<file path="config.mk">
export PLATFORM = ihp-sg13g2
export DESIGN_NAME = shared_reg_arbiter
export DESIGN_NICKNAME = d
export VERILOG_FILES = /design/src/rtl/shared_reg_arbiter.sv
export SDC_FILE = /design/constraint.sdc
export NUM_CORES = 1
export LEC_CHECK = 0
export ABC_AREA = 1
export ABC_CLOCK_PERIOD_IN_PS = 2000
export BUFFER_PORTS_ARGS = -buffer_cell sg13g2_buf_4
export CORE_UTILIZATION = 50
export CTS_CLUSTER_DIAMETER = 150
export DETAILED_ROUTE_END_ITERATION = 16
export GPL_ROUTABILITY_DRIVEN = 0
export PLACE_DENSITY = 0.94
export SETUP_SLACK_MARGIN = 0.4
export SYNTH_ARGS = -nofsm -noshare
export SYNTH_HDL_FRONTEND = slang
export SYNTH_SLANG_ARGS = --single-unit
</file>
<file path="constraint.sdc">
create_clock -name clk -period 2 [get_ports clk]
set_input_delay 0.1 -clock clk [delete_from_list [all_inputs] [get_ports clk]]
set_output_delay 0.1 -clock clk [all_outputs]
set_load 0.01 [all_outputs]
</file>
<file path="src/rtl/shared_reg_arbiter.sv">
// Round-robin write arbiter in front of one shared register, with bounded
// multi-cycle ownership (lock) so a single writer cannot starve the others.
module shared_reg_arbiter #(
  parameter int                NREQ     = 4,
  parameter int                WIDTH    = 32,
  parameter logic [WIDTH-1:0]  INIT     = '0,
  parameter int                MAX_LOCK = 8,
  localparam int               OW       = (NREQ > 1) ? $clog2(NREQ) : 1,
  localparam int               CW       = $clog2(MAX_LOCK + 1)
) (
  input  logic                  clk,
  input  logic                  rst_n,
  input  logic [NREQ-1:0]       req,
  input  logic [NREQ-1:0]       lock,
  input  logic [NREQ*WIDTH-1:0] wdata,
  output logic [NREQ-1:0]       grant,
  output logic [WIDTH-1:0]      out,
  output logic                  locked,
  output logic [OW-1:0]         owner
);

  typedef enum logic {
    IDLE   = 1'b0,
    LOCKED = 1'b1
  } state_t;

  // Power-up contents mimic the team register primitive (1010... from the MSB).
  function automatic logic [WIDTH-1:0] alt_pattern();
    logic [WIDTH-1:0] v;
    for (int i = 0; i < WIDTH; i++) begin
      v[i] = ((WIDTH - 1 - i) % 2) == 0;
    end
    return v;
  endfunction

  function automatic logic [OW-1:0] next_index(input logic [OW-1:0] i);
    return (i == OW'(NREQ - 1)) ? '0 : i + 1'b1;
  endfunction

  state_t           state_q, state_d;
  logic [OW-1:0]    ptr_q, ptr_d;
  logic [OW-1:0]    owner_q, owner_d;
  logic [CW-1:0]    cnt_q, cnt_d;
  logic [WIDTH-1:0] data_q = alt_pattern();

  logic             scan_hit;
  logic [OW-1:0]    scan_win;
  logic             win_valid;
  logic [OW-1:0]    win;
  logic [NREQ-1:0]  grant_c;

  // Round-robin search: first requester at or after ptr, wrapping.
  always_comb begin
    int s;
    scan_hit = 1'b0;
    scan_win = '0;
    s        = 0;
    for (int k = 0; k < NREQ; k++) begin
      s = int'(ptr_q) + k;
      if (s >= NREQ) begin
        s = s - NREQ;
      end
      if (!scan_hit && req[OW'(s)]) begin
        scan_hit = 1'b1;
        scan_win = OW'(s);
      end
    end
  end

  // Grant selection and next-state logic for the ownership FSM.
  always_comb begin
    state_d   = state_q;
    ptr_d     = ptr_q;
    owner_d   = owner_q;
    cnt_d     = cnt_q;
    win_valid = 1'b0;
    win       = owner_q;

    if (rst_n) begin
      case (state_q)
        IDLE: begin
          if (scan_hit) begin
            win_valid = 1'b1;
            win       = scan_win;
            ptr_d     = next_index(scan_win);
            owner_d   = scan_win;
            if (lock[scan_win] && (MAX_LOCK > 1)) begin
              state_d = LOCKED;
              cnt_d   = CW'(1);
            end
          end
        end
        LOCKED: begin
          if (req[owner_q]) begin
            win_valid = 1'b1;
            win       = owner_q;
            if (lock[owner_q] && ((cnt_q + 1'b1) != CW'(MAX_LOCK))) begin
              cnt_d = cnt_q + 1'b1;
            end else begin
              state_d = IDLE;
              cnt_d   = '0;
              ptr_d   = next_index(owner_q);
            end
          end else begin
            // Owner walked away: give up the lock without writing this cycle.
            state_d = IDLE;
            cnt_d   = '0;
            ptr_d   = next_index(owner_q);
          end
        end
        default: begin
          state_d = IDLE;
          cnt_d   = '0;
        end
      endcase
    end

    grant_c = win_valid ? (NREQ'(1) << win) : '0;
  end

  always_ff @(posedge clk) begin
    if (!rst_n) begin
      state_q <= IDLE;
      ptr_q   <= '0;
      owner_q <= '0;
      cnt_q   <= '0;
      data_q  <= INIT;
    end else begin
      state_q <= state_d;
      ptr_q   <= ptr_d;
      owner_q <= owner_d;
      cnt_q   <= cnt_d;
      if (win_valid) begin
        data_q <= wdata[int'(win)*WIDTH +: WIDTH];
      end
    end
  end

  assign grant  = grant_c;
  assign out    = data_q;
  assign locked = (state_q == LOCKED);
  assign owner  = owner_q;

endmodule

</file>
<file path="ihp-sg13g2_excerpts/config.mk">
# Excerpt of ihp-sg13g2/config.mk
# The design's config.mk overrides what is set with ?=.
export DONT_USE_CELLS += \
sg13g2_lgcp_1 \
sg13g2_sighold \
sg13g2_slgcp_1 \
sg13g2_dfrbp_2
export CORE_MARGIN ?= 17.5
export PLACE_DENSITY ?= 0.65
export MIN_ROUTING_LAYER    ?= Metal2
export MAX_ROUTING_LAYER    ?= Metal5
</file>
<file path="ihp-sg13g2_excerpts/tech.lef">
# Excerpt of ihp-sg13g2/lef/sg13g2_tech.lef
LAYER Metal1
  TYPE ROUTING ;
  DIRECTION HORIZONTAL ;
  PITCH 0.42 ;
  WIDTH 0.16 ;
END Metal1
LAYER Metal2
  TYPE ROUTING ;
  DIRECTION VERTICAL ;
  PITCH 0.48 ;
  WIDTH 0.20 ;
END Metal2
LAYER Metal3
  TYPE ROUTING ;
  DIRECTION HORIZONTAL ;
  PITCH 0.42 ;
  WIDTH 0.20 ;
END Metal3
LAYER Metal4
  TYPE ROUTING ;
  DIRECTION VERTICAL ;
  PITCH 0.48 ;
  WIDTH 0.20 ;
END Metal4
LAYER Metal5
  TYPE ROUTING ;
  DIRECTION HORIZONTAL ;
  PITCH 0.42 ;
  WIDTH 0.20 ;
END Metal5
# Excerpt of ihp-sg13g2/lef/sg13g2_stdcell.lef
SITE CoreSite
  CLASS CORE ;
  SIZE 0.48 BY 3.78 ;
END CoreSite
</file>
<file path="ihp-sg13g2_excerpts/setRC.tcl">
# Excerpt of ihp-sg13g2/setRC.tcl
# kohm/um and pF/um, for estimates until the routed wires are extracted.
set_layer_rc -layer Metal2 -resistance 2.53519E-03 -capacitance 1.69121E-04
set_layer_rc -layer Metal3 -resistance 1.54329E-03 -capacitance 1.82832E-04
set_layer_rc -layer Metal4 -resistance 6.31424E-04 -capacitance 1.66454E-04
set_layer_rc -layer Metal5 -resistance 6.84051E-04 -capacitance 8.57431E-05
set_wire_rc -signal -resistance 2.07259E-03 -capacitance 1.73072E-04
set_wire_rc -clock -resistance 2.48603E-03 -capacitance 1.44812E-04
</file>
<file path="ihp-sg13g2_excerpts/cells.lib">
/* An excerpt, not the whole library; the values are those that the flow read. Cells: for some kinds
   of gate, the type with the most total area after synthesis of run 1. It also covers part of the
   worst setup path after synthesis of run 1. Delay tables are given for some arcs of that path.
   Further tables are examples, with their first few index points only. Other cells, attributes and
   tables are omitted. */
/* ihp-sg13g2/lib/sg13g2_stdcell_typ_1p20V_25C.lib */
library (sg13g2_stdcell_typ_1p20V_25C) {
  delay_model : table_lookup;
  capacitive_load_unit (1,pf);
  leakage_power_unit : "1pW";
  time_unit : "1ns";
  voltage_unit : "1V";
  nom_temperature : 25;
  nom_voltage : 1.2;
  operating_conditions (sg13g2_stdcell_typ_1p20V_25C) {
    process : 1;
    temperature : 25;
    voltage : 1.2;
  }
  power_lut_template (POWER_7x7ds1) {
    variable_1 : input_transition_time;
    variable_2 : total_output_net_capacitance;
  }
  lu_table_template (TIMING_DELAY_7x7ds1) {
    variable_1 : input_net_transition;
    variable_2 : total_output_net_capacitance;
  }
  power_lut_template (passive_POWER_7x1ds1) {
    variable_1 : input_transition_time;
  }
  cell (sg13g2_a21oi_2) {
    area : 14.5152;
    pin (Y) {
      direction : "output";
      function : "!((A1*A2)+B1)";
      timing () {
        related_pin : "A1";
        timing_sense : negative_unate;
        timing_type : combinational;
        cell_fall (TIMING_DELAY_7x7ds1) {
          index_1 ("0.0186, 0.0966, 0.174, 0.3294, 0.6408, 1.263, 2.5074");
          index_2 ("0.001, 0.0468, 0.078, 0.1296, 0.216, 0.36, 0.6");
          values ( \
            "0.0360945, 0.133629, 0.197825, 0.303535, 0.480483, 0.774502, 1.26474", \
            "0.0637239, 0.17566, 0.240317, 0.346135, 0.522742, 0.817585, 1.30751", \
            "0.0806653, 0.212489, 0.280869, 0.38807, 0.564745, 0.85905, 1.34941", \
            "0.103948, 0.270867, 0.350547, 0.467041, 0.647822, 0.942339, 1.43191", \
            "0.136403, 0.357858, 0.45845, 0.598073, 0.801582, 1.10925, 1.60085", \
            "0.179835, 0.48178, 0.614215, 0.795996, 1.04603, 1.40259, 1.93011", \
            "0.237309, 0.647697, 0.831107, 1.07427, 1.40553, 1.85557, 2.48591" \
          );
        }
      }
    }
    pin (A1) {
      direction : "input";
      capacitance : 0.00581304;
    }
    pin (A2) {
      direction : "input";
      capacitance : 0.00608028;
    }
    pin (B1) {
      direction : "input";
      capacitance : 0.00564011;
    }
  }
  cell (sg13g2_dfrbpq_1) {
    area : 48.9888;
    cell_leakage_power : 510.516;
    pin (Q) {
      direction : "output";
      function : "IQ";
      timing () {
        related_pin : "CLK";
        timing_sense : non_unate;
        timing_type : rising_edge;
        cell_rise (TIMING_DELAY_7x7ds1) {
          index_1 ("0.0186, 0.0966, 0.174, 0.3294, 0.6408, 1.263, 2.5074");
          index_2 ("0.001, 0.0234, 0.039, 0.0648, 0.108, 0.18, 0.3");
          values ( \
            "0.156312, 0.221556, 0.264872, 0.336742, 0.456284, 0.655461, 0.98727", \
            "0.193883, 0.259702, 0.303134, 0.374646, 0.494267, 0.693571, 1.02603", \
            "0.219552, 0.28525, 0.328671, 0.400172, 0.519756, 0.718981, 1.05283", \
            "0.258003, 0.323679, 0.367198, 0.438686, 0.558207, 0.75734, 1.0894", \
            "0.313349, 0.378983, 0.422406, 0.494019, 0.613563, 0.812697, 1.14462", \
            "0.389671, 0.455303, 0.498808, 0.570266, 0.689911, 0.889149, 1.22102", \
            "0.492522, 0.55849, 0.601935, 0.673454, 0.793027, 0.992345, 1.32417" \
          );
        }
      }
    }
    pin (CLK) {
      direction : "input";
      capacitance : 0.00276968;
      internal_power () {
        rise_power (passive_POWER_7x1ds1) {
          index_1 ("0.0186, 0.0966, 0.174");
          values ( \
            "0.0110468, 0.0106605, 0.0106869" \
          );
        }
      }
    }
    pin (D) {
      direction : "input";
      capacitance : 0.00141962;
    }
    pin (RESET_B) {
      direction : "input";
      capacitance : 0.00508666;
    }
    ff (IQ,IQN) {
      clear : "RESET_B'";
      clocked_on : "CLK";
      next_state : "D";
    }
  }
  cell (sg13g2_nand2b_1) {
    area : 9.072;
    pin (Y) {
      direction : "output";
      function : "!(!A_N*B)";
      timing () {
        related_pin : "B";
        timing_sense : negative_unate;
        timing_type : combinational;
        cell_fall (TIMING_DELAY_7x7ds1) {
          index_1 ("0.0186, 0.0966, 0.174, 0.3294, 0.6408, 1.263, 2.5074");
          index_2 ("0.001, 0.0234, 0.039, 0.0648, 0.108, 0.18, 0.3");
          values ( \
            "0.0378554, 0.132506, 0.196462, 0.302053, 0.478916, 0.773413, 1.26427", \
            "0.0611691, 0.167966, 0.232847, 0.338875, 0.515902, 0.81089, 1.30158", \
            "0.0754259, 0.198831, 0.266945, 0.37446, 0.551809, 0.846785, 1.33795", \
            "0.0940075, 0.24977, 0.326231, 0.441276, 0.622631, 0.918241, 1.40941", \
            "0.118875, 0.329258, 0.423382, 0.556032, 0.754215, 1.0608, 1.55492", \
            "0.15409, 0.447406, 0.570418, 0.737968, 0.97323, 1.31611, 1.83709", \
            "0.205912, 0.609021, 0.783527, 1.00924, 1.31097, 1.72908, 2.32408" \
          );
        }
      }
    }
    pin (A_N) {
      direction : "input";
      capacitance : 0.00224218;
    }
    pin (B) {
      direction : "input";
      capacitance : 0.00302537;
    }
  }
  cell (sg13g2_nand3_1) {
    area : 9.072;
    cell_leakage_power : 87.1848;
    pin (Y) {
      direction : "output";
      function : "!(A*B*C)";
      internal_power () {
        related_pin : "C";
        rise_power (POWER_7x7ds1) {
          index_1 ("0.0186, 0.0966, 0.174");
          index_2 ("0.001, 0.0234");
          values ( \
            "0.00232837, 0.00234017", \
            "0.00211818, 0.00223454", \
            "0.00217747, 0.0021787" \
          );
        }
      }
    }
    pin (A) {
      direction : "input";
      capacitance : 0.00287977;
    }
    pin (B) {
      direction : "input";
      capacitance : 0.00300949;
    }
    pin (C) {
      direction : "input";
      capacitance : 0.00297917;
    }
  }
  cell (sg13g2_nor2_2) {
    area : 10.8864;
    cell_leakage_power : 165.861;
    pin (Y) {
      direction : "output";
      function : "!(A+B)";
    }
    pin (A) {
      direction : "input";
      capacitance : 0.00580332;
    }
    pin (B) {
      direction : "input";
      capacitance : 0.00560432;
    }
  }
}
</file>
Word level (Yosys, flattened, before mapping)
Cells that the tools add are included.
W data, S select, Z words.
Storage, ports and cells
  register bits: 41
  input bits: 138
  output and inout bits: 39
  word-level logic and storage cells: 97
Cells by class
  $add $sub $neg: 10
  order comparisons: 10
  equal/unequal tests: 6
  shift operators: 2
  mux-type cells: 54
  bitwise logic cells: 1
  reduce and logical (&&, ||, !) cells: 9
Operator list (count)
  $shiftx A128 B8 Y32: 1
  $mux W2: 15
  $mux W1: 22
  $mux W4: 5
  $lt A2 B4 Y1 const B: 4
  $bmux W1 S2: 7
  $ge A3 B3 Y1 const B: 3
  $pmux W2 S2: 2
  $pmux W4 S2: 1
  $sub A2 B1 Y2 const B: 4
  $add A2 B2 Y3 const B: 2
  $lt A2 B3 Y1 const B: 2
  $add A2 B1 Y2 const B: 2
  $add A4 B1 Y4 const B: 1
  $eq A2 B2 Y1 const B: 2
  $logic_and A1 B1 Y1: 4
  $ne A2 B2 Y1 const B: 2
  $ne A4 B4 Y1 const B: 1
  $pmux W1 S2: 2
  $reduce_and A2 Y1: 2
  $shl A1 B2 Y4 const A: 1
  $add A2 B1 Y3 const B: 1
  $ge A2 B3 Y1 const B: 1
  $logic_not A1 Y1: 3
  other kinds (2): 2

Logic depth before layout (Yosys ltp)
Gate-level depths: netlist of run 1.
  word-level depth: 20
  gate-level depth with buffers: 18
  depth with buffers taken out: 16

Worst setup path before layout of run 1
OpenSTA, ideal clock, no wires.
  path kind: reg2reg
  start point: register ptr_q[0]
  end point: register data_q[14], in the netlist out[14]
  arrival: 1.444 ns
  data required time: 1.881 ns
  path slack: 0.437 ns
  stages on the path, launching flop included: 16
  path buffers: 3
  cell sequence: dfrbpq_1 buf_16 xnor2_1 nor2_1 o21ai_1 nand2_1 nor2_2 nand2_2 nand2_2 nand2b_1 buf_4 nor2_2 buf_8 a21oi_2 nor2b_2 nor2_2
On the way
  word-level cells in the longest chain between the ends: 19
  elaborated cells between the ends (all ways): 48
  classes of those cells: 7 x add/sub; 4 x order compare; 1 x shift; 30 x mux; 6 x reduce/logical
Ends and longest elaborated chain
  start: declaration: line 41  | logic [OW-1:0] ptr_q, ptr_d;
  start signal: assignment: line 130  | ptr_q <= ptr_d;
  parallel branches: the longest is 19 deep, another holds $add A2 B1 Y3
  end signal: assignment: line 134  | data_q <= wdata[int'(win)*WIDTH +: WIDTH];
  end: declaration: line 44  | logic [WIDTH-1:0] data_q = alt_pattern();
Parallel ways; which one is timed is not known. The select of a mux whose other input is x is not followed.
A chain may end at the register's enable or synchronous reset.

Final worst setup path of run 1
  start point: register ptr_q[0]
  end point: register data_q[16], in the netlist out[16]
Same word-level chain as after synthesis.

Use of the excerpt's cells after synthesis of run 1
Cells by type
  dfrbpq_1: count 41, total area 2008.5 sq um
  nand3_1: count 97, total area 880.0 sq um
  nor2_2: count 42, total area 457.2 sq um
  a21oi_2: count 26, total area 377.4 sq um
  nand2b_1: count 4, total area 36.3 sq um
  other types (23): count 270, total area 2483.9 sq um
  all cells: count 480, total area 6243.3 sq um

Cell delays on the worst setup path before layout of run 1
OpenSTA, ideal clock, no wires.
Launch
  path kind: reg2reg
  clock arrival at the launching flip-flop: 0.0000 ns
Arc by arc
  dfrbpq_1: arc CLK -> Q, transitions rise -> rise, slew at the input 0.0000 ns, fanout 2, output load 0.0231 pF, arc delay 0.2116 ns, arrival at the output 0.2116 ns
  buf_16: arc A -> X, transitions rise -> rise, slew at the input 0.1020 ns, fanout 10, output load 0.0414 pF, arc delay 0.1035 ns, arrival at the output 0.3151 ns
  xnor2_1: arc A -> Y, transitions rise -> rise, slew at the input 0.0280 ns, fanout 3, output load 0.0118 pF, arc delay 0.1217 ns, arrival at the output 0.4368 ns
  nor2_1: arc A -> Y, transitions rise -> fall, slew at the input 0.1320 ns, fanout 2, output load 0.0062 pF, arc delay 0.0772 ns, arrival at the output 0.5141 ns
  o21ai_1: arc A2 -> Y, transitions fall -> rise, slew at the input 0.0512 ns, fanout 1, output load 0.0031 pF, arc delay 0.0858 ns, arrival at the output 0.5999 ns
  nand2_1: arc B -> Y, transitions rise -> fall, slew at the input 0.0720 ns, fanout 1, output load 0.0055 pF, arc delay 0.0721 ns, arrival at the output 0.6720 ns
  nor2_2: arc B -> Y, transitions fall -> rise, slew at the input 0.0484 ns, fanout 4, output load 0.0175 pF, arc delay 0.0930 ns, arrival at the output 0.7650 ns
  nand2_2: arc A -> Y, transitions rise -> fall, slew at the input 0.0928 ns, fanout 2, output load 0.0085 pF, arc delay 0.0674 ns, arrival at the output 0.8324 ns
  nand2_2: arc A -> Y, transitions fall -> rise, slew at the input 0.0505 ns, fanout 2, output load 0.0064 pF, arc delay 0.0371 ns, arrival at the output 0.8695 ns
  nand2b_1: arc B -> Y, transitions rise -> fall, slew at the input 0.0378 ns, fanout 1, output load 0.0036 pF, arc delay 0.0547 ns, arrival at the output 0.9242 ns
  buf_4: arc A -> X, transitions fall -> fall, slew at the input 0.0374 ns, fanout 4, output load 0.0216 pF, arc delay 0.0858 ns, arrival at the output 1.0099 ns
  nor2_2: arc B -> Y, transitions fall -> rise, slew at the input 0.0319 ns, fanout 5, output load 0.0320 pF, arc delay 0.1303 ns, arrival at the output 1.1403 ns
  buf_8: arc A -> X, transitions rise -> rise, slew at the input 0.1484 ns, fanout 10, output load 0.0576 pF, arc delay 0.1330 ns, arrival at the output 1.2733 ns
  a21oi_2: arc A1 -> Y, transitions rise -> fall, slew at the input 0.0468 ns, fanout 1, output load 0.0026 pF, arc delay 0.0498 ns, arrival at the output 1.3230 ns
  nor2b_2: arc B_N -> Y, transitions fall -> fall, slew at the input 0.0410 ns, fanout 1, output load 0.0055 pF, arc delay 0.0864 ns, arrival at the output 1.4095 ns
  nor2_2: arc B -> Y, transitions fall -> rise, slew at the input 0.0270 ns, fanout 1, output load 0.0014 pF, arc delay 0.0345 ns, arrival at the output 1.4440 ns
End of the path
  arrival: 1.4440 ns
  data required time: 1.8814 ns
  path slack: 0.4373 ns

==> results of run 1 <==
==> layout by cell type (no fill, tap or decap) <==
cell / n
nor3_2: 4
nand2b_2: 1
tiehi: 41
xnor2_1: 1
nand2_2: 45
nor2b_2: 14
nand4_1: 1
a221oi_1: 1
dfrbpq_2: 1
inv_4: 1
nor3_1: 2
buf_16: 1
o21ai_1: 49
dfrbpq_1: 40
buf_4: 193
and2_1: 2
a21oi_1: 14
inv_2: 3
inv_1: 30
nand2b_1: 3
nand3_1: 97
nor2_2: 50
buf_8: 24
a21oi_2: 27
nor2b_1: 16
nand2_1: 38
a22oi_1: 1
nor2_1: 8
buf_2: 21
buf_1: 44
xor2_1: 3
==> area by class of cell <==
type | count | share of cell area [%]
Clock buffer | 9 | 1.28
Clock inverter | 7 | 0.374
Inverter | 27 | 1.55
Multi-Input combinational cell | 377 | 37.0
Sequential cell | 41 | 19.7
Tie cell | 41 | 2.92
Timing Repair Buffer | 274 | 37.2
==> state kept, by name (all words and copies together) (netlist names) <==
signal / flops
out: 32
cnt_q: 4
owner: 2
ptr_q: 2
locked: 1
==> synth_stat cells, types with 8 or more instances <==
master	n	area, µm²
a21oi_1	15	136
a21oi_2	26	377
buf_1	11	79.8
buf_2	11	99.8
buf_8	8	189
dfrbpq_1	41	2010
inv_1	25	136
nand2_1	59	428
nand2_2	24	261
nand3_1	97	880
nor2_1	16	116
nor2_2	42	457
nor2b_1	20	181
nor2b_2	10	127
o21ai_1	49	445
==> what timing repair did <==
item	4_1_cts	5_1_grt
pin swaps	17	36
gates resized for setup	79	52
setup endpoints to repair	39	42
hold buffers	0	0
setup buffers	28	15
==> worst max path at each step <==
stage                                      from                   end  cells after the start
after floorplan           ptr_q[0]$_SDFFE_PN0P_  out[14]$_SDFFE_PN0P_                     15
after global placement    ptr_q[0]$_SDFFE_PN0P_  out[28]$_SDFFE_PN0P_                     16
after detailed placement  ptr_q[0]$_SDFFE_PN0P_  out[25]$_SDFFE_PN0P_                     16
after CTS                 ptr_q[0]$_SDFFE_PN0P_              grant[0]                     13
after global routing      ptr_q[0]$_SDFFE_PN0P_  out[31]$_SDFFE_PN0P_                     15
final                     ptr_q[0]$_SDFFE_PN0P_  out[16]$_SDFFE_PN0P_                     16
==> critical path: stages, from the launching register on <==
cell      delay [ns]
dfrbpq_2        0.23
buf_8           0.09
xnor2_1         0.09
buf_2           0.11
nand2_2         0.06
nand2_2         0.09
o21ai_1         0.19
nand2_2         0.13
o21ai_1         0.20
buf_2           0.17
buf_8           0.09
nor2_2          0.04
buf_8           0.11
nand2_2         0.04
nand3_1         0.08
nor2b_2         0.10
nor2_2          0.06
==> stage by stage <==
step                utilization [%]  total power, W  hold WS (ns)
floorplan                         -         0.00375         0.273
global placement               74.1         0.00449         0.299
detailed placement             74.1         0.00460         0.303
CTS                            80.3         0.00566        0.0497
global route                   83.5         0.00674        0.0442
finish                         83.5         0.00646        0.0668
==> metal layers <==
metal / vias up / GRT usage [%] / wire [µm]
Metal1: 2186 / - / -
Metal2: 2414 / 35.9 / 12300
Metal3: 540 / 18.8 / 9960
Metal4: 9 / 0.837 / 3630
Metal5: - / 0 / 12
==> logic make-up (layout without fill, tap and decap cells) <==
group	count (synthesis)	count (layout)	synth area share, %
other	1	41	0.116
buffers and inverters	61	317	9.74
AO/OA/AOI/OAI	92	92	15.8
AND/OR/NAND/NOR	281	281	41.3
flip-flops	41	41	32.2
XOR/XNOR	4	4	0.930
==> power by group through the flow <==
stage	clock network (W)	logic, W	registers, W
floorplan	0	0.00210	0.00165
global placement	0	0.00286	0.00163
detailed placement	0	0.00296	0.00164
CTS	0.000397	0.00363	0.00163
global route	0.000442	0.00463	0.00167
finish	0.000408	0.00441	0.00165
==> flow_summary.ini, run 1 <==
[cts]
cts_tree = done
clkLatencyLatePin_ns = 0.24
numCtsBuffers = 9
root_buffer = buf_4
clk_pin_slew_ns = 0.05
cts_max_path_buffers = 2
cts.sinks = 41
cts_htree_levels = 3

[route]
dr.first_iter.drc_count = 690
avgViaCountPerCell = 6.64
routed_wl_um = 25900
wl_per_cell_um = 33.3
drcViolationCount = 0
ant_nets = 0
vias = 5149
first_pass_iters = 5

[sta]
maxSlewHeadroom_pct = 89.7
finalSetupViolations = 1
worst_slack_ns = -0.00733
worst_slew_pin_slew_ns = 0.258
slew_violations = 0
fmax_mhz = 498
finalHoldViolations = 0
rsz0062_at_grt = yes
finalCriticalPeriod_ns = 2.01
fin_setup_tns_ns = -0.00733
fin_crit_sh_pct = 100
drv_fanout = 0
fin_skew_ns = 0.00996

[place]
place_inst = 717
hpwl_um = 16900
preCtsSetupSlack_ns = -0.0504
placed_area_um2 = 9040
portBuffers = 176

[synthesis]
synth-seq-cells = 41
yosys_warnings = 1
avgSynthCellArea_um2 = 13.0
ys_seq_area_share_pct = 32.2
synthCells = 480
synth_area_um2 = 6240
yosys.cell_types.count = 28
ys.flop_type = dfrbpq_1

[run]
drv_cap = 0

[worst_setup_path]
crit_path_end_kind = flop
crit_arrival_ns = 2.12
critPathLaunchType = flop
worstSetupPathType = reg2reg
r2r_cells = 16
rr_startpoint = ptr_q[0]$_SDFFE_PN0P_
crit_required_ns = 2.11
r2r_setup_slack_ns = -0.007
r2r_end = out[16]$_SDFFE_PN0P_
cp_max_fo = 6

[global_routing]
first_global_vias = 4472
grt_overflow = 0
antenna_found_initial = 0
grt.total_usage_pct = 13.3
grt_max_degree = 9
grt_pass1_wl_um = 32000

[cells_and_area]
drive_above_1_share_pct = 49.6
multiInputGateArea_um2 = 3770
area_delta_synth_final_pct = 63.4
register_area_um2 = 2010
final_area_um2 = 10200
n_fill_cell = 378
finalNonFillerCells = 776
antennaDiodeCount = 0
finalNetCount = 909

[floorplanning]
die_h_um = 147
core_um2 = 12200
placementRows = 29
ios = 177
nWellTaps = 0
start_util_pct = 51.1
chipWidth_um = 147
dieArea_um2 = 21500

[outcome]
status = finished, violations left
violations = negative setup slack

[power_and_ir_drop]
intPower_w = 0.00377
p_per_area_nw_per_um2 = 634
p_sw_share_pct = 41.7
ir_worst_vdd_mv = 8.65
seqPwrFrac_pct = 25.5
clkPwrFrac_pct = 6.3
p_switching_w = 0.00269
pwr-share-comb_pct = 68.2
p_leak_nw = 254

[min_path]
holdCritStartpoint = rst_n
hold_class = in2reg
hold_depth = 3
min_to = cnt_q[2]$_SDFFE_PN0P_
(Power assumes the default switching activity.)
==> run 2, diff against run 1 <==
--- a/config.mk
+++ b/config.mk
@@ -5,10 +5,9 @@
 export SDC_FILE = /design/constraint.sdc
 export NUM_CORES = 1
 export LEC_CHECK = 0
-export ABC_AREA = 1
 export ABC_CLOCK_PERIOD_IN_PS = 2000
 export BUFFER_PORTS_ARGS = -buffer_cell sg13g2_buf_4
-export CORE_UTILIZATION = 50
+export CORE_UTILIZATION = 47
 export CTS_CLUSTER_DIAMETER = 150
 export DETAILED_ROUTE_END_ITERATION = 16
 export GPL_ROUTABILITY_DRIVEN = 0
==> run 2 against run 1 <==
  * The flow now finishes without violations
  * First-iteration DRC count decreased by 28%
  * Via count decreased by 29%
  * Global-route usage decreased by 1.4 points
  * Sequential power increased by 5%
  * Core utilization decreased by 1.9 points
  * Final cell count decreased by 23%
  * Critical path depth decreased by 7
  * Count of clock-buffer cells in the layout unchanged
  * Flip-flop and latch count unchanged
  * Wire length decreased by 33%
  * Combinational power decreased by 63%
  * Hold slack got worse by 0.026 ns
  * Largest power group is now sequential cells
==> flow_summary.ini, run 2 <==
[route]
avgViaCountPerCell = 6.10
routed_wl_um = 17300
ant_nets = 0
drcViolationCount = 0
vias = 3667
routed-wl-metal3_um = 6550
first_pass_iters = 5
wl_per_cell_um = 28.8
dr_wl_metal4_um = 1400
dr.first_iter.drc_count = 498
drt-metal2-wl_um = 9360

[worst_setup_path]
cp_cell_sequence = nand2_1 -> a221oi_1 -> buf_2 -> nand2b_2 -> o21ai_1 -> buf_8 -> buf_1 -> a22oi_1 -> nand4_1
crit_path_end_kind = flop
crit_path_end = out[7]$_SDFFE_PN0P_
cp.depth = 9
max_stage_delay_ns = 0.23
cp-startpoint = ptr_q[1]$_SDFFE_PN0P_
r2r_end = out[7]$_SDFFE_PN0P_
cp_slowest_cell = dfrbpq_1
rr_startpoint = ptr_q[1]$_SDFFE_PN0P_
r2r_setup_slack_ns = 0.46
critical_path_buf_inv_count = 3
cp_max_fo = 7
crit_family = compound AO/OA/AOI/OAI gates
r2r_cells = 9
crit_arrival_ns = 1.62
crit_required_ns = 2.08
worstSetupPathType = reg2reg
critPathLaunchType = flop

[place]
preCtsSetupSlack_ns = 0.319
hpwl_um = 14700
portBuffers = 176

[synthesis]
synth_top_area_share_pct = 40.7
synth_most_common_cell = nand3_1
synth_common_cells = nand3_1 (64), nand2_1 (44), dfrbpq_1 (41)
ys_seq_area_share_pct = 40.7
yosysTopAreaCell = dfrbpq_1
yosys.cell_types.count = 28
synth_area_um2 = 4940
synth-seq-cells = 41
synthCells = 337
ys.flop_type = dfrbpq_1
synth_area_leaders = dfrbpq_1 (41%), nand3_1 (12%), a22oi_1 (7.7%)
avgSynthCellArea_um2 = 14.6
yosys_warnings = 1

[sta]
fin_setup_tns_ns = 0
worst_slew_pin_slew_ns = 0.207
finalHoldViolations = 0
maxSlewHeadroom_pct = 91.8
slew_violations = 0
finalCriticalPeriod_ns = 1.54
fin_skew_ns = 0.00726
worst_slack_ns = 0.459
drv_fanout = 0
fmax_mhz = 649
fin_crit_sh_pct = 77.1
rsz0062_at_grt = yes
finalSetupViolations = 0

[cells_and_area]
finalNetCount = 734
layout_commonest_cell = buf_4
antennaDiodeCount = 0
largest_register_ffs = 32
drive_above_1_share_pct = 36.3
area_delta_synth_final_pct = 65.4
final_cell_mix = buf_4 (188), nand3_1 (64), nand2_1 (44), tiehi (41), buf_1 (40)

[power_and_ir_drop]
p_sw_share_pct = 30.1
ir_worst_vdd_mv = 4.64
p_per_area_nw_per_um2 = 457
p_switching_w = 0.00112
intPower_w = 0.00261
clkPwrFrac_pct = 10.1
pwr-share-comb_pct = 43.3
p_leak_nw = 193
seqPwrFrac_pct = 46.6

[min_path]
hold_depth = 3
hold_class = in2reg

[cts]
cts.sinks = 41
clk_pin_slew_ns = 0.05
numCtsBuffers = 9
cts_tree = done
root_buffer = buf_4
cts_max_path_buffers = 2
clkLatencyLatePin_ns = 0.23
cts_htree_levels = 3

[global_routing]
grt_max_degree = 9
first_global_vias = 3312
grt_overflow = 0
grt.total_usage_pct = 11.9
grt_pass1_wl_um = 25100
antenna_found_initial = 0

[floorplanning]
core_um2 = 10000
start_util_pct = 49.4
die_h_um = 137
ios = 177
placementRows = 26
chipWidth_um = 137
nWellTaps = 0
dieArea_um2 = 18900

[run]
drv_cap = 0

[outcome]
status = finished clean
## run 2: cell count changes after synthesis, moves of 16 or more
cell / change
nor2_2: -41
nand4_1: +29
nand2_2: -24
o21ai_1: -32
a22oi_1: +34
a21oi_2: -26
nand3_1: -33
inv_1: -16
## run 2: what timing repair did
action                                  4_1_cts  5_1_grt
endpoints found under the setup margin       18       29
hold buffers                                  0        0
gates resized for setup                       8       20
setup buffers                                 4       20
cloned                                        0        0
pin swaps                                     2       10
## run 2: final cells by class
class | count | area, µm²
Fill cell | 392 | 1840
Inverter | 9 | 49.0
Tie cell | 41 | 298
Timing Repair Buffer | 238 | 3080
Clock inverter | 7 | 38.1
Sequential cell | 41 | 2010
Clock buffer | 9 | 131
Multi-Input combinational cell | 256 | 2560
## run 2: logic make-up after synthesis
logic type	after synthesis	synth area share [%]
compound gates	71	14.9
other cells	1	0.147
xor+xnor	1	0.294
buf+inv	39	7.68
mux	10	4.08
flops	41	40.7
simple gates	174	32.2
## run 2: power groups by stage
stage | clock network [W] | registers (W) | logic (W)
floorplan | 0 | 0.00177 | 0.000692
finish | 0.000377 | 0.00174 | 0.00162
CTS | 0.000386 | 0.00174 | 0.00151
global placement | 0 | 0.00174 | 0.00143
global route | 0.000422 | 0.00176 | 0.00173
detailed placement | 0 | 0.00175 | 0.00148
## run 2: how the worst min path moves through the flow
stage,startpoint,endpoint
floorplan,wdata[15],out[15]$_SDFFE_PN0P_
global placement,cnt_q[3]$_SDFFE_PN0P_,cnt_q[3]$_SDFFE_PN0P_
detailed placement,cnt_q[3]$_SDFFE_PN0P_,cnt_q[3]$_SDFFE_PN0P_
CTS,wdata[30],out[30]$_SDFFE_PN0P_
global route,wdata[30],out[30]$_SDFFE_PN0P_
finish,wdata[15],out[15]$_SDFFE_PN0P_
## run 2: through the flow
step                      power [W]  hold slack [ns]  cell area, µm²  cells  utilization, %
after CTS                   0.00363           0.0325            7960    581            79.6
after floorplan             0.00246            0.201            5230    377               -
after global routing        0.00392           0.0309            8160    601            81.6
final                       0.00373           0.0406            8160    601            81.6
after detailed placement    0.00324            0.277            7730    561            77.3
after global placement      0.00317            0.255            7730    561            77.3
## run 2: metal layers
layer	GRT usage, %	part of all wire [%]	vias to the layer above
Metal1	-	-	1763
Metal2	34.3	54	1643
Metal3	15.5	38	255
Metal4	0.414	8.1	6
Metal5	0	0.11	-
## run 2: tightest hold or removal path: cells and delay by family
family,cells,cell delay [ns]
buffers and inverters,1,0.06
AOI/OAI and AO/OA,1,0.05
and+or+nand+nor,1,0.03
==> run 3, diff against run 2 <==
--- a/config.mk
+++ b/config.mk
@@ -5,7 +5,7 @@
 export SDC_FILE = /design/constraint.sdc
 export NUM_CORES = 1
 export LEC_CHECK = 0
-export ABC_CLOCK_PERIOD_IN_PS = 2000
+export ABC_CLOCK_PERIOD_IN_PS = 1500
 export BUFFER_PORTS_ARGS = -buffer_cell sg13g2_buf_4
 export CORE_UTILIZATION = 47
 export CTS_CLUSTER_DIAMETER = 150
==> constraint.sdc (replaced) <==
create_clock -name clk -period 1.5 [get_ports clk]
set_input_delay 0.075 -clock clk [delete_from_list [all_inputs] [get_ports clk]]
set_output_delay 0.075 -clock clk [all_outputs]
set_load 0.01 [all_outputs]
==> run 3 against run 2 <==
  * The flow now finishes with violations (negative setup slack)
  * Flip-flop and latch count unchanged
  * Total power up 69%
  * Hold slack worse by 0.0060 ns
  * Die area unchanged
  * Non-clock buffer count up 60
  * Core utilization up 13 points
  * Sequential share of layout area down 3.4 points
  * Highest routed layer unchanged
==> flow_summary.ini, run 3 (synthesis results as in run 2) <==
[worst_setup_path]
crit_arrival_ns = 1.89
crit_required_ns = 1.62
worstSetupPathType = reg2reg
crit_path_end_kind = flop
critical_path_buf_inv_count = 9
cp_cell_sequence = nand2_2 -> a221oi_1 -> nand3b_1 -> buf_4 -> buf_1 -> buf_2 -> buf_2 -> buf_1 -> buf_1 -> buf_1 -> buf_2 -> buf_8 -> nor2_2 -> a221oi_1 -> a21oi_1
cp_slowest_cell = dfrbpq_2
max_stage_delay_ns = 0.21
cp_max_fo = 3
critPathMostFrequentCell = buf_1
crit_family = buffers and inverters
critPathLaunchType = flop

[floorplanning]
core_um2 = 10000
chipWidth_um = 137
nWellTaps = 0
placementRows = 26
dieArea_um2 = 18900
start_util_pct = 49.4
die_h_um = 137
ios = 177

[global_routing]
grt_max_degree = 9
grt_overflow = 0
grt.total_usage_pct = 17.4
antenna_found_initial = 0
first_global_vias = 4260
grt_pass1_wl_um = 35900

[cts]
cts_max_path_buffers = 2
cts_htree_levels = 3
clk_pin_slew_ns = 0.05
cts_tree = done
clkLatencyLatePin_ns = 0.24
root_buffer = buf_4
numCtsBuffers = 9
cts.sinks = 41

[place]
hpwl_um = 15200
portBuffers = 176
preCtsSetupSlack_ns = 0.0309
place_inst = 576

[route]
avgViaCountPerCell = 7.63
wl_per_cell_um = 44.4
drcViolationCount = 0
first_pass_iters = 5
vias = 5045
ant_nets = 0
routed_wl_um = 29400
dr.first_iter.drc_count = 1069

[sta]
fin_skew_ns = 0.00631
fin_setup_tns_ns = -5.28
worst_slack_ns = -0.270
finalSetupViolations = 41
maxSlewHeadroom_pct = 90.8
slew_violations = 0
finalCriticalPeriod_ns = 1.77
worst_slew_pin_slew_ns = 0.232
finalHoldViolations = 0
fin_crit_sh_pct = 118
fmax_mhz = 565
holdWs_ns = 0.0346
drv_fanout = 0
rsz0062_at_grt = yes

[cells_and_area]
finalNonFillerCells = 661
n_fill_cell = 159
final_cell_mix = buf_4 (194), nand3_1 (64), buf_1 (48), tiehi (41), dfrbpq_1 (36)
multiInputGateArea_um2 = 2690
finalNetCount = 794
register_area_um2 = 2020
largest_register_ffs = 32
antennaDiodeCount = 0
area_delta_synth_final_pct = 92.4
drive_above_1_share_pct = 46.0
layout_commonest_cell = buf_4

[power_and_ir_drop]
p_per_area_nw_per_um2 = 664
p_leak_nw = 173
ir_worst_vdd_mv = 12.8

[min_path]
hold_class = in2reg

[outcome]
status = finished, violations left
violations = negative setup slack

[run]
drv_cap = 0
==> run 3: cell types whose count changed in the layout (fill, tap and decap cells not counted), sizes merged <==
cell / delta
buf: +59
dlygate4sd3: +1
==> run 3: metrics by stage <==
stage / cell area, µm² / utilization (%) / power (W)
finish: 9500 / 95.0 / 0.00631
global route: 9500 / 95.0 / 0.00646
CTS: 9070 / 90.7 / 0.00556
detailed placement: 7950 / 79.5 / 0.00441
global placement: 7950 / 79.5 / 0.00433
floorplan: 5370 / - / 0.00335
==> run 3: power breakdown <==
part | internal, W | switching (W)
Clock | 0.000236 | 0.000337
Sequential | 0.00212 | 0.000261
Combinational | 0.00180 | 0.00155
==> run 3: final timing paths <==
check / startpoint / to / slack, ns / cells past startpoint
min: wdata[33] / out[1]$_SDFFE_PN0P_ / 0.03 / 3
max reg2reg: ptr_q[1]$_SDFFE_PN0P_ / out[30]$_SDFFE_PN0P_ / -0.27 / 15
min reg2reg: cnt_q[3]$_SDFFE_PN0P_ / cnt_q[3]$_SDFFE_PN0P_ / 0.33 / 2
max: ptr_q[1]$_SDFFE_PN0P_ / out[30]$_SDFFE_PN0P_ / -0.27 / 15
==> run 3: final cells by class <==
type | count | share of cell area (%)
Multi-Input combinational cell | 256 | 28.3
Inverter | 9 | 0.535
Sequential cell | 41 | 21.2
Clock buffer | 9 | 1.38
Timing Repair Buffer | 298 | 45.0
Tie cell | 41 | 3.13
Clock inverter | 7 | 0.401
==> run 3: layer usage <==
layer   share of wire [%]  routed length (µm)  vias to the layer above  track usage, %
Metal2                 40               11800                     2352            45.4
Metal4                 21                6120                       48            4.00
Metal3                 38               11200                      754            23.6
Metal5               0.81                 238                        -               0
Metal1                  -                   -                     1891               -
==> run 3: worst register-to-register path, stage by stage, from the launching register on <==
cell,delay (ns)
dfrbpq_2,0.21
nand2_2,0.06
a221oi_1,0.20
nand3b_1,0.13
buf_4,0.10
buf_1,0.07
buf_2,0.07
buf_2,0.07
buf_1,0.07
buf_1,0.06
buf_1,0.07
buf_2,0.09
buf_8,0.08
nor2_2,0.05
a221oi_1,0.21
a21oi_1,0.12
==> run 3: repair_timing <==
item,4_1_cts,5_1_grt
setup endpoints to repair,43,44
hold buffers,0,1
resized for setup,90,44
pin swaps,57,44
endpoints found under the hold margin,0,1
setup buffers,47,21
